===== src/rtl/datapath_ctrl_pkg.sv =====
// Shared constants for the accumulator-datapath instruction sequencer:
// default widths, opcode values and FSM state encoding.
package datapath_ctrl_pkg;

  localparam int W  = 4;
  localparam int CW = 4;

  localparam logic [1:0] OP_NOP  = 2'b00;
  localparam logic [1:0] OP_LOAD = 2'b01;
  localparam logic [1:0] OP_ADD  = 2'b10;
  localparam logic [1:0] OP_CLR  = 2'b11;

  localparam logic [1:0] S_IDLE = 2'd0;
  localparam logic [1:0] S_EXEC = 2'd1;
  localparam logic [1:0] S_DONE = 2'd2;

  // Every opcode except NOP writes the accumulator on each EXEC cycle.
  function automatic logic op_writes_ac(input logic [1:0] op);
    return op != OP_NOP;
  endfunction

endpackage


===== src/rtl/rep_counter.sv =====
// Loadable CW-bit down-counter that saturates at zero and flags it.
module rep_counter #(
  parameter int CW = datapath_ctrl_pkg::CW
) (
  input  logic          clock,
  input  logic          reset_n,
  input  logic          load,
  input  logic          dec,
  input  logic [CW-1:0] value,
  output logic          zero
);

  logic [CW-1:0] r_count;

  // Holding at zero keeps a maximum count from wrapping into another pass.
  always_ff @(posedge clock or negedge reset_n) begin
    if (!reset_n) begin
      r_count <= '0;
    end else if (load) begin
      r_count <= value;
    end else if (dec && (r_count != '0)) begin
      r_count <= r_count - CW'(1);
    end
  end

  assign zero = (r_count == '0);

endmodule


===== src/rtl/datapath_ctrl.sv =====
// Instruction sequencer: accepts op/data/cnt over valid/ready and drives the
// datapath controls for cnt+1 cycles, then pulses done.
module datapath_ctrl #(
  parameter int W  = datapath_ctrl_pkg::W,
  parameter int CW = datapath_ctrl_pkg::CW
) (
  input  logic          clock,
  input  logic          reset_n,
  input  logic          instr_valid,
  output logic          instr_ready,
  input  logic [1:0]    instr_op,
  input  logic [W-1:0]  instr_data,
  input  logic [CW-1:0] instr_cnt,
  input  logic          flush,
  output logic [W-1:0]  a_bus,
  output logic          sel_b,
  output logic          load_ac,
  output logic          add_alu,
  output logic          busy,
  output logic          done
);

  import datapath_ctrl_pkg::*;

  logic [1:0]   r_state;
  logic [1:0]   w_state_next;
  logic [1:0]   r_op;
  logic [W-1:0] r_data;
  logic         r_armed;
  logic         w_accept;
  logic         w_exec;
  logic         w_zero;

  assign w_exec   = (r_state == S_EXEC);
  assign w_accept = instr_valid && instr_ready;

  rep_counter #(.CW(CW)) u_rep_counter (
    .clock   (clock),
    .reset_n (reset_n),
    .load    (w_accept),
    .dec     (w_exec && !flush),
    .value   (instr_cnt),
    .zero    (w_zero)
  );

  always_comb begin
    w_state_next = r_state;
    case (r_state)
      S_IDLE:  if (w_accept) w_state_next = S_EXEC;
      S_EXEC: begin
        if (flush) begin
          w_state_next = S_IDLE;
        end else if (w_zero) begin
          w_state_next = S_DONE;
        end
      end
      S_DONE:  w_state_next = S_IDLE;
      default: w_state_next = S_IDLE;
    endcase
  end

  // r_armed holds off instr_ready until the first clock after reset release.
  always_ff @(posedge clock or negedge reset_n) begin
    if (!reset_n) begin
      r_state <= S_IDLE;
      r_op    <= OP_NOP;
      r_data  <= '0;
      r_armed <= 1'b0;
    end else begin
      r_state <= w_state_next;
      r_armed <= 1'b1;
      if (w_accept) begin
        r_op   <= instr_op;
        r_data <= instr_data;
      end
    end
  end

  assign instr_ready = (r_state == S_IDLE) && r_armed && !flush;
  assign a_bus       = (w_exec && (r_op != OP_CLR)) ? r_data : '0;
  assign sel_b       = w_exec && (r_op == OP_ADD);
  assign add_alu     = sel_b;
  assign load_ac     = w_exec && op_writes_ac(r_op) && !flush;
  assign busy        = (r_state != S_IDLE);
  assign done        = (r_state == S_DONE) && !flush;

endmodule


===== config.mk =====
export PLATFORM = ihp-sg13g2
export DESIGN_NAME = datapath_ctrl
export DESIGN_NICKNAME = d
export VERILOG_FILES = /design/src/rtl/datapath_ctrl_pkg.sv /design/src/rtl/rep_counter.sv /design/src/rtl/datapath_ctrl.sv
export SDC_FILE = /design/constraint.sdc
export NUM_CORES = 1
export LEC_CHECK = 0
export BUFFER_PORTS_ARGS = -buffer_cell sg13g2_buf_2
export CORE_AREA = 20 20 83 86
export DETAILED_ROUTE_END_ITERATION = 16
export DIE_AREA = 0 0 103 106
export GPL_TIMING_DRIVEN = 1
export PLACE_DENSITY = 0.58
export SYNTH_ARGS = -nofsm -noshare
export SYNTH_HDL_FRONTEND = slang
export SYNTH_SLANG_ARGS = --single-unit
export TNS_END_PERCENT = 30

===== constraint.sdc =====
create_clock -name clock -period 2 [get_ports clock]
set_clock_uncertainty 0.1 [all_clocks]
set_input_delay 0.1 -clock clock [delete_from_list [all_inputs] [get_ports clock]]
set_output_delay 0.1 -clock clock [all_outputs]
set_load 0.02 [all_outputs]

==> impl_metrics.env, run 1 <==
export IMPL_hold_viol_final=0
export IMPL_routabilityCongestion=0.513
export IMPL_r2r_end="u_rep_counter.r_count[2]"
export IMPL_rows=16
export IMPL_worstSetupEndpoint="u_rep_counter.r_count[2]"
export IMPL_syn_avg_cell_area_um2=18.1
export IMPL_fp_dieH_um=106
export IMPL_grt_use_total_pct=3.22
export IMPL_p_seq_share_pct=69.5
export IMPL_swShare_pct=21.8
export IMPL_combinationalPowerShare_pct=17.9
export IMPL_clkLatencyLatePin_ns=0.17
export IMPL_drc_errors=0
export IMPL_overflow=0
export IMPL_rsz0062_at_grt="false"
export IMPL_route_vias_total=552
export IMPL_fmax_mhz=838
export IMPL_core_area_mm2=0.00377
export IMPL_p_int_w=0.000523
export IMPL_max_stage_delay_ns=0.29
export IMPL_cpMaxStageDelayCell="and4_1"
export IMPL_hold_ws_ns=0.0257
export IMPL_synth_xor_area_share_pct=0
export IMPL_worst_slew_pin_slew_ns=0.247
export IMPL_ir_drop_mv=1.54
export IMPL_synth_cells=68
export IMPL_post_dp_hpwl_um=1920
export IMPL_via_per_inst=5.52
export IMPL_cts_tree="built"
export IMPL_fin_util_pct=40.0
export IMPL_max_slew_margin_pct=90.1
export IMPL_die_width_um=103
export IMPL_p_sw_w=0.000146
export IMPL_cts_resized=0
export IMPL_firstDrtPassIters=4
export IMPL_drive_above_1_share_pct=33.0
export IMPL_final_common_cell="buf_2"
export IMPL_period_share_pct=59.7
export IMPL_worst_path_max_fanout=8
export IMPL_synthesis_area_mm2=0.00123
export IMPL_cp_end_kind="register"
export IMPL_nFillCells=245
export IMPL_muxShareOfSynthArea_pct=7.95
export IMPL_h_tree_depth=1
export IMPL_worst_slack_ns=0.806
export IMPL_diodes=0
export IMPL_dieArea_mm2=0.0109
export IMPL_r2r_cells=5
export IMPL_cts_buffers=3
export IMPL_p_leak_nw=149
export IMPL_worst_ep_arrival_time_ns=1.15
export IMPL_start_kind="register"
export IMPL_cts_sink_count=13
export IMPL_io_pins=24
export IMPL_slew_viol_final=0
export IMPL_synth_seq_cells=13
export IMPL_ys_flop_type="dfrbpq_1"
export IMPL_grt_start_max_net_pins=9
export IMPL_synthSimpleGateAreaFrac_pct=19.9
export IMPL_clockRootBuffer="buf_2"
export IMPL_critPathRequiredTime_ns=1.95
export IMPL_synth_compound_area_share_pct=10.0
export IMPL_cts_setup_buffers=0
export IMPL_hp_class="in2reg"
export IMPL_first_global_vias=577
export IMPL_place_ws_ns=0.827
export IMPL_cts_reportedPaths_clkPinSlew_ns=0.08
export IMPL_initial_core_util_pct=32.6
export IMPL_port_buffers=23
export IMPL_maxCapViolCount=0
export IMPL_syn_num_nets=82
export IMPL_run_status="finished clean"
export IMPL_finalSetupTns_ns=0
export IMPL_grt_pass1_wl_um=3680
export IMPL_r2r_start="r_state[0]"
export IMPL_drv_fanout=0
export IMPL_wl_per_cell_um=24.0
export IMPL_fin_nets=115
export IMPL_cts_path_max_buffers=2
export IMPL_crit_start="r_state[0]"
export IMPL_drt_iter0_drc=35
export IMPL_clkPwrFrac_pct=12.6
export IMPL_final_cell_mix="26 x buf_2, 13 x dfrbpq_1, 8 x inv_1"
export IMPL_yosysUniqueCellTypes=24
export IMPL_yosys_warnings=1
export IMPL_period_minus_slack_ns=1.19
export IMPL_cellPowerDensity_mw_per_mm2=443
export IMPL_yosysSeqAreaShare_pct=51.7
export IMPL_crit_type="reg2reg"
export IMPL_r2r_slack_ns=0.81
export IMPL_synth_comb_area_leader="simple AND/OR/NAND/NOR gates"
export IMPL_syn2layout_area_growth_pct=22.5
export IMPL_wl_um=2400
export IMPL_path_cells="nor2_2, and4_1, buf_1, a221oi_1, a21oi_1"
export IMPL_n_tap_cell=0
export IMPL_antenna_found_initial=0
export IMPL_setup_viol=0
export IMPL_ant_nets=0
-- worst min path at each step --
stage | start | to | slack [ns] | cells past startpoint
after floorplan | reset_n | r_armed | 0.1 | 0
after global placement | instr_cnt[0] | u_rep_counter.r_count[0] | 0.16 | 3
after detailed placement | instr_op[0] | r_op[0] | 0.17 | 3
after CTS | instr_data[2] | r_data[2] | 0.02 | 2
after global routing | instr_data[2] | r_data[2] | 0.004 | 2
final | instr_data[2] | r_data[2] | 0.03 | 2
-- kinds of logic after synthesis --
family,count (synthesis)
AND/OR/NAND/NOR,25
flip-flops,13
buffers and inverters,11
AO/OA/AOI/OAI,13
multiplexers,5
other,1
-- cell type report --
cell class / count / area [µm²] / area share, %
Multi-Input combinational cell: 43 / 466 / 30.9
Clock inverter: 1 / 5.44 / 0.361
Inverter: 8 / 45.4 / 3.00
Clock buffer: 3 / 27.2 / 1.80
Timing Repair Buffer: 31 / 321 / 21.3
Tie cell: 1 / 7.26 / 0.481
Sequential cell: 13 / 637 / 42.2
-- power by group through the flow --
stage               Clock [W]  Sequential [W]  Combinational (W)
floorplan                   0        0.000460          0.0000842
global placement            0        0.000471           0.000111
detailed placement          0        0.000471           0.000114
CTS                 0.0000864        0.000464           0.000122
global route        0.0000955        0.000470           0.000135
finish              0.0000845        0.000465           0.000119
-- cell usage after synthesis, types with 2 or more instances --
| cell type | n | area, µm² |
|---|---|---|
| a21oi_1 | 5 | 45.4 |
| and2_1 | 4 | 36.3 |
| dfrbpq_1 | 13 | 637 |
| inv_1 | 7 | 38.1 |
| mux2_2 | 4 | 79.8 |
| nand2_1 | 4 | 29.0 |
| nor2_1 | 2 | 14.5 |
| nor3_1 | 5 | 45.4 |
| nor4_1 | 3 | 32.7 |
| o21ai_1 | 7 | 63.5 |
-- through the flow --
stage,power [W],instance area [µm²],std cells
6_report,0.000669,1510,100
5_1_grt,0.000700,1510,100
4_1_cts,0.000672,1510,100
3_5_place_dp,0.000585,1380,90
3_3_place_gp,0.000581,1380,90
2_1_floorplan,0.000544,1230,68
-- metal layers --
| metal | share of wire, % | GRT usage, % | routed length (µm) | up-vias |
|---|---|---|---|---|
| Metal5 | 0 | 0 | 0 | - |
| Metal4 | 0 | 0 | 0 | 0 |
| Metal3 | 45 | 5.30 | 1080 | 0 |
| Metal2 | 55 | 7.95 | 1320 | 247 |
| Metal1 | - | - | - | 305 |
-- critical path, delay by kind of cell (launching register included) --
family                 cells  cell delay, ns
DFF                        1            0.22
and+or+nand+nor            2            0.39
AOI/OAI and AO/OA          2            0.16
buffers and inverters      1            0.20
-- state kept, by name, summed over array words and instances (netlist names) --
register and flops:
r_state 2, r_data 4, r_op 2, r_armed 1, u_rep_counter.r_count 4
-- what timing repair did --
action	in CTS	in global routing
endpoints found under the setup margin	0	0
hold buffers	6	0
hold endpoints to repair	6	0
No activity file was read; power rests on OpenSTA's default activity.
==> run 2, diff against run 1 <==
ABC_AREA = 1   (was not set)
PLACE_DENSITY = 0.6   (was 0.58)
clock period = 1 ns   (was 2 ns; I/O delays follow)
==> run 2 against run 1 <==
The run now ends with setup timing unresolved. Clock-buffer cell count is the same. Utilization grew 4.9 points. Setup slack lost 0.82 ns. Largest power group unchanged.
==> impl_metrics.env, run 2 <==
export IMPL_p_seq_share_pct=60.9
export IMPL_synth_common_cells="13 x dfrbpq_1, 12 x nand2_1, 7 x inv_1, 7 x nand3_1, 6 x nor2_1"
export IMPL_p_sw_w=0.000356
export IMPL_dieArea_mm2=0.0109
export IMPL_port_buffers=23
export IMPL_fin_area_mm2=0.00169
export IMPL_clkPwrFrac_pct=10.7
export IMPL_h_tree_depth=1
export IMPL_route_vias_total=601
export IMPL_period_minus_slack_ns=1.01
export IMPL_final_common_cell="buf_2"
export IMPL_worst_path_max_fanout=4
export IMPL_syn2layout_area_growth_pct=35.8
export IMPL_r2r_start="r_state[1]"
export IMPL_worst_slack_ns=-0.0149
export IMPL_drt_iter0_drc=30
export IMPL_path_cells="nand2_2, buf_2, a21o_1, nor2b_1, buf_2"
export IMPL_worst_slew_pin_slew_ns=0.123
export IMPL_dr_wl_metal4_um=0
export IMPL_max_slew_margin_pct=95.1
export IMPL_cts_path_max_buffers=2
export IMPL_cts_buffers=3
export IMPL_synth_seq_cells=13
export IMPL_nFillCells=244
export IMPL_grt_use_total_pct=3.35
export IMPL_total_power_w=0.00153
export IMPL_hold_ws_ns=0.0107
export IMPL_via_per_inst=5.05
export IMPL_r2r_cells=7
export IMPL_setup_viol=4
export IMPL_cellPowerDensity_mw_per_mm2=902
export IMPL_whs_endpoint="r_state[1]"
export IMPL_worst_ep_arrival_time_ns=0.86
export IMPL_place_ws_ns=0.0749
export IMPL_n_tap_cell=0
export IMPL_ys_flop_type="dfrbpq_1"
export IMPL_routabilityCongestion=0.494
export IMPL_min_from="flush"
export IMPL_regArea_um2=640
export IMPL_combinationalPowerShare_pct=28.4
export IMPL_p_int_w=0.00117
export IMPL_holdPathStages=4
export IMPL_cts_sink_count=13
export IMPL_rows=16
export IMPL_diodes=0
export IMPL_maxCapViolCount=0
export IMPL_syn_num_nets=89
export IMPL_fin_nets=134
export IMPL_final_cell_mix="29 x buf_2, 11 x nand2_1, 11 x dfrbpq_1"
export IMPL_crit_top_cell="buf_2"
export IMPL_p_leak_nw=139
export IMPL_hp_class="in2reg"
export IMPL_clkLatencyLatePin_ns=0.17
export IMPL_die_width_um=103
export IMPL_reg_top3="r_data: 4 flops, u_rep_counter.r_count: 4 flops"
export IMPL_synthesis_area_mm2=0.00125
export IMPL_wl_metal3_um=962
export IMPL_cpMaxStageDelayCell="dfrbpq_2"
export IMPL_dpl_cell_count=104
export IMPL_io_pins=24
export IMPL_ir_drop_mv=2.88
export IMPL_wl_um=2530
export IMPL_multiInputGateArea_um2=508
export IMPL_cts_tree="built"
export IMPL_post_dp_hpwl_um=1980
export IMPL_initial_core_util_pct=33.1
export IMPL_cts_reportedPaths_clkPinSlew_ns=0.08
export IMPL_first_global_vias=667
export IMPL_period_share_pct=101
export IMPL_yosys_warnings=1
export IMPL_crit_type="reg2out"
export IMPL_rsz0062_at_grt="true"
export IMPL_start_kind="register"
export IMPL_synth_area_leader_cell="dfrbpq_1"
export IMPL_drv_fanout=0
export IMPL_worstPathBufferInverterCount=2
export IMPL_critPathRequiredTime_ns=0.85
export IMPL_core_area_mm2=0.00377
export IMPL_stdcell_count=119
export IMPL_run_status="finished, violations left"
export IMPL_r2r_slack_ns=0.02
export IMPL_drive_above_1_share_pct=36.1
export IMPL_overflow=0
export IMPL_ant_nets=0
export IMPL_yosysSeqAreaShare_pct=51.0
export IMPL_grt_pass1_wl_um=4080
export IMPL_violations="setup timing"
export IMPL_hold_viol_final=0
export IMPL_max_stage_delay_ns=0.22
export IMPL_swShare_pct=23.3
export IMPL_wl_metal2_um=1570
export IMPL_r2r_end="r_op[1]"
export IMPL_fmax_mhz=985
export IMPL_fp_dieH_um=106
export IMPL_wl_per_cell_um=21.2
export IMPL_antenna_found_initial=0
export IMPL_slew_viol_final=0
export IMPL_grt_start_max_net_pins=8
export IMPL_clockRootBuffer="buf_2"
export IMPL_yosysMostFrequentCell="dfrbpq_1"
export IMPL_synth_top_area_share_pct=51.0
export IMPL_firstDrtPassIters=4
export IMPL_crit_family="flip-flops"
export IMPL_cp_end_kind="output port"
export IMPL_synth_area_top_cells="dfrbpq_1 51%, nand2_1 7.0%, nand3_1 5.1%, buf_16 3.6%, nor2b_1 3.6%"
export IMPL_dpl_cell_area_mm2=0.00146
export IMPL_yosysUniqueCellTypes=21
export IMPL_synth_cells=75
export IMPL_drc_errors=0
export IMPL_syn_avg_cell_area_um2=16.6
run 2: cell count changes after synthesis, moves of 2 or more:
cell	delta
nor2_2	+2
nor4_1	-3
xnor2_1	+2
nand2_1	+8
nor2_1	+4
mux2_2	-2
a21oi_1	-2
nand3_1	+7
nor2b_1	+5
and2_1	-3
o21ai_1	-7
nor3_1	-2
run 2: how the worst max path moves through the flow:
| stage | start | endpoint | depth (start not counted) |
|---|---|---|---|
| after CTS | r_state[0] | a_bus[2] | 5 |
| after detailed placement | r_armed | r_op[0] | 7 |
| after global placement | r_state[0] | r_op[1] | 6 |
| after floorplan | r_state[1] | sel_b | 4 |
| final | r_state[0] | a_bus[2] | 5 |
| after global routing | r_state[1] | a_bus[2] | 6 |
run 2: stage by stage:
step           TNS (ns)  utilization [%]
6_report        -0.0456             44.9
3_5_place_dp          0             38.8
4_1_cts         -0.0802             43.6
2_1_floorplan         0                -
3_3_place_gp          0             38.8
5_1_grt          -0.739             44.9
run 2: layout make-up:
type / instances / share of cell area, %
clock inverter: 1 / 0.321
inverter: 7 / 2.46
multi-input combinational: 51 / 30.0
clock buffer: 3 / 1.61
tie: 1 / 0.428
timing repair buffer: 43 / 27.4
sequential: 13 / 37.8
run 2: power groups by stage:
stage	Combinational, W	Clock (W)	Sequential, W
global route	0.000483	0.000196	0.000938
floorplan	0.000270	0	0.000940
CTS	0.000423	0.000174	0.000930
detailed placement	0.000399	0	0.000942
global placement	0.000394	0	0.000941
finish	0.000434	0.000164	0.000931
run 2: cell families after synthesis:
logic type	count (synthesis)	share of synthesized area, %
xor gates and xnor gates	2	2.33
muxes	4	6.10
DFF	13	51.0
AOI/OAI and AO/OA	4	3.20
buffers and inverters	10	8.43
other	1	0.581
and+or+nand+nor	41	28.3
run 2: what timing repair did:
action,in CTS,in global routing
hold endpoints to repair,7,4
setup buffers,1,1
pin swaps,0,1
resized for setup,4,6
hold buffers,8,1
setup endpoints to repair,7,13
run 2: worst reg2reg max path, stage delays in order (launching register included):
cell,delay (ns)
dfrbpq_2,0.21
buf_1,0.07
nor2_2,0.06
nand3_1,0.11
buf_4,0.13
buf_1,0.10
nor2_1,0.07
a21oi_1,0.04
run 2: per-layer routing:
metal,share of wire (%),global-route usage [%]
Metal5,0,0
Metal4,0,0
Metal3,38,4.58
Metal2,62,9.61
==> run 3, diff against run 2 <==
CTS_BUF_LIST = sg13g2_buf_2 sg13g2_buf_4 sg13g2_buf_8   (was not set)
HOLD_SLACK_MARGIN = 0.02   (was not set)
==> run 3 against run 2 <==
The flow still finishes with violations (setup timing). Fmax is 0.15% lower. First-iteration DRC count grew 10%. Combinational power about the same. Setup slack got worse by 0.0016 ns. Hold slack improved by 0.0014 ns. Critical path type unchanged. Largest cell class unchanged.
==> impl_metrics.env, run 3 (synthesis results as in run 2) <==
export IMPL_run_status="finished, violations left"
export IMPL_cts_path_max_buffers=2
export IMPL_worst_ep_arrival_time_ns=0.87
export IMPL_clockRootBuffer="buf_2"
export IMPL_diodes=0
export IMPL_firstDrtPassIters=3
export IMPL_fin_area_mm2=0.00169
export IMPL_cts_tree="built"
export IMPL_grt_start_max_net_pins=8
export IMPL_period_minus_slack_ns=1.02
export IMPL_dieArea_mm2=0.0109
export IMPL_worstSetupEndpoint="a_bus[2]"
export IMPL_max_slew_margin_pct=95.1
export IMPL_hp_class="in2reg"
export IMPL_fin_nets=134
export IMPL_total_power_w=0.00153
export IMPL_drt_iter0_drc=33
export IMPL_holdBufCountCts=9
export IMPL_reg_top3="r_data: 4 flops, u_rep_counter.r_count: 4 flops"
export IMPL_final_common_cell="buf_2"
export IMPL_nFillCells=244
export IMPL_regArea_um2=640
export IMPL_drv_fanout=0
export IMPL_via_per_inst=5.07
export IMPL_route_vias_total=603
export IMPL_maxCapViolCount=0
export IMPL_ir_drop_mv=2.88
export IMPL_violations="setup timing"
export IMPL_n_tap_cell=0
export IMPL_wl_per_cell_um=21.3
export IMPL_clkLatencyLatePin_ns=0.17
export IMPL_cellPowerDensity_mw_per_mm2=902
export IMPL_fp_dieH_um=106
export IMPL_overflow=0
export IMPL_initial_core_util_pct=33.1
export IMPL_routabilityCongestion=0.494
export IMPL_worst_path_max_fanout=4
export IMPL_r2r_slack_ns=0.02
export IMPL_r2r_start="r_state[1]"
export IMPL_critPathRequiredTime_ns=0.85
export IMPL_worst_slack_ns=-0.0164
export IMPL_rows=16
export IMPL_first_global_vias=671
export IMPL_cp_end_kind="output port"
export IMPL_syn2layout_area_growth_pct=35.8
export IMPL_r2r_end="r_op[1]"
export IMPL_period_share_pct=102
export IMPL_drive_above_1_share_pct=36.1
export IMPL_drc_errors=0
export IMPL_cts_reportedPaths_clkPinSlew_ns=0.08
export IMPL_cts_sink_count=13
export IMPL_p_leak_nw=139
export IMPL_cts_buffers=3
export IMPL_multiInputGateArea_um2=508
export IMPL_worst_slew_pin_slew_ns=0.123
export IMPL_place_ws_ns=0.0749
export IMPL_die_width_um=103
export IMPL_post_dp_hpwl_um=1980
export IMPL_rsz0062_at_grt="true"
export IMPL_core_area_mm2=0.00377
export IMPL_h_tree_depth=1
export IMPL_slew_viol_final=0
export IMPL_port_buffers=23
export IMPL_antenna_found_initial=0
export IMPL_crit_start="r_state[0]"
export IMPL_ant_nets=0
export IMPL_final_cell_mix="29 x buf_2, 11 x nand2_1, 11 x dfrbpq_1"
export IMPL_crit_type="reg2out"
export IMPL_grt_use_total_pct=3.40
export IMPL_r2r_cells=7
export IMPL_grt_pass1_wl_um=4140
export IMPL_dpl_cell_area_mm2=0.00146
export IMPL_io_pins=24
export IMPL_hold_viol_final=0
export IMPL_fmax_mhz=984
export IMPL_wl_um=2530
export IMPL_setup_viol=4
export IMPL_start_kind="register"
==> run 3: where the power goes <==
part,total (W),internal [W],switching [W]
Sequential,0.000930,0.000880,0.0000500
Clock,0.000165,0.0000633,0.000102
Combinational,0.000434,0.000229,0.000205
Total,0.00153,0.00117,0.000357
==> run 3: metal layers <==
| metal | wire length (µm) | vias up | track usage [%] |
|---|---|---|---|
| Metal1 | - | 337 | - |
| Metal2 | 1590 | 266 | 9.79 |
| Metal3 | 943 | 0 | 4.61 |
| Metal4 | 0 | 0 | 0 |
| Metal5 | 0 | - | 0 |
==> run 3: worst min path at each step <==
stage	from	end	depth (start not counted)
finish	flush	r_state[1]	4
global route	flush	r_state[1]	4
CTS	flush	r_state[1]	4
detailed placement	instr_op[1]	r_op[1]	3
global placement	instr_op[0]	r_op[0]	3
floorplan	reset_n	r_armed	0
==> run 3: per-stage QoR <==
stage / utilization (%) / setup TNS, ns / cells / hold WS, ns
after floorplan: - / 0 / 75 / 0.0470
after global placement: 38.8 / 0 / 104 / 0.134
after detailed placement: 38.8 / 0 / 104 / 0.139
after CTS: 44.0 / -0.0802 / 118 / 0.0201
after global routing: 44.9 / -0.739 / 119 / 0.0195
final: 44.9 / -0.0519 / 119 / 0.0121
==> run 3: final cells by class <==
type	instances	area share, %
clock inverter	1	0.321
timing repair buffer	43	27.4
inverter	7	2.46
sequential	13	37.8
tie	1	0.428
multi-input combinational	51	30.0
clock buffer	3	1.61
==> run 3: critical path, stage by stage (launching register included) <==
cell and delay [ns]:
dfrbpq_2 0.23, nand2_2 0.07, buf_2 0.08, a21o_1 0.14
nor2b_1 0.07, buf_2 0.11
==> run 3: what timing repair did <==
action,4_1_cts,5_1_grt
endpoints found under the hold margin,13,1
pin swaps,0,1
endpoints found under the setup margin,7,13
gates resized for setup,4,6
setup buffers,1,1
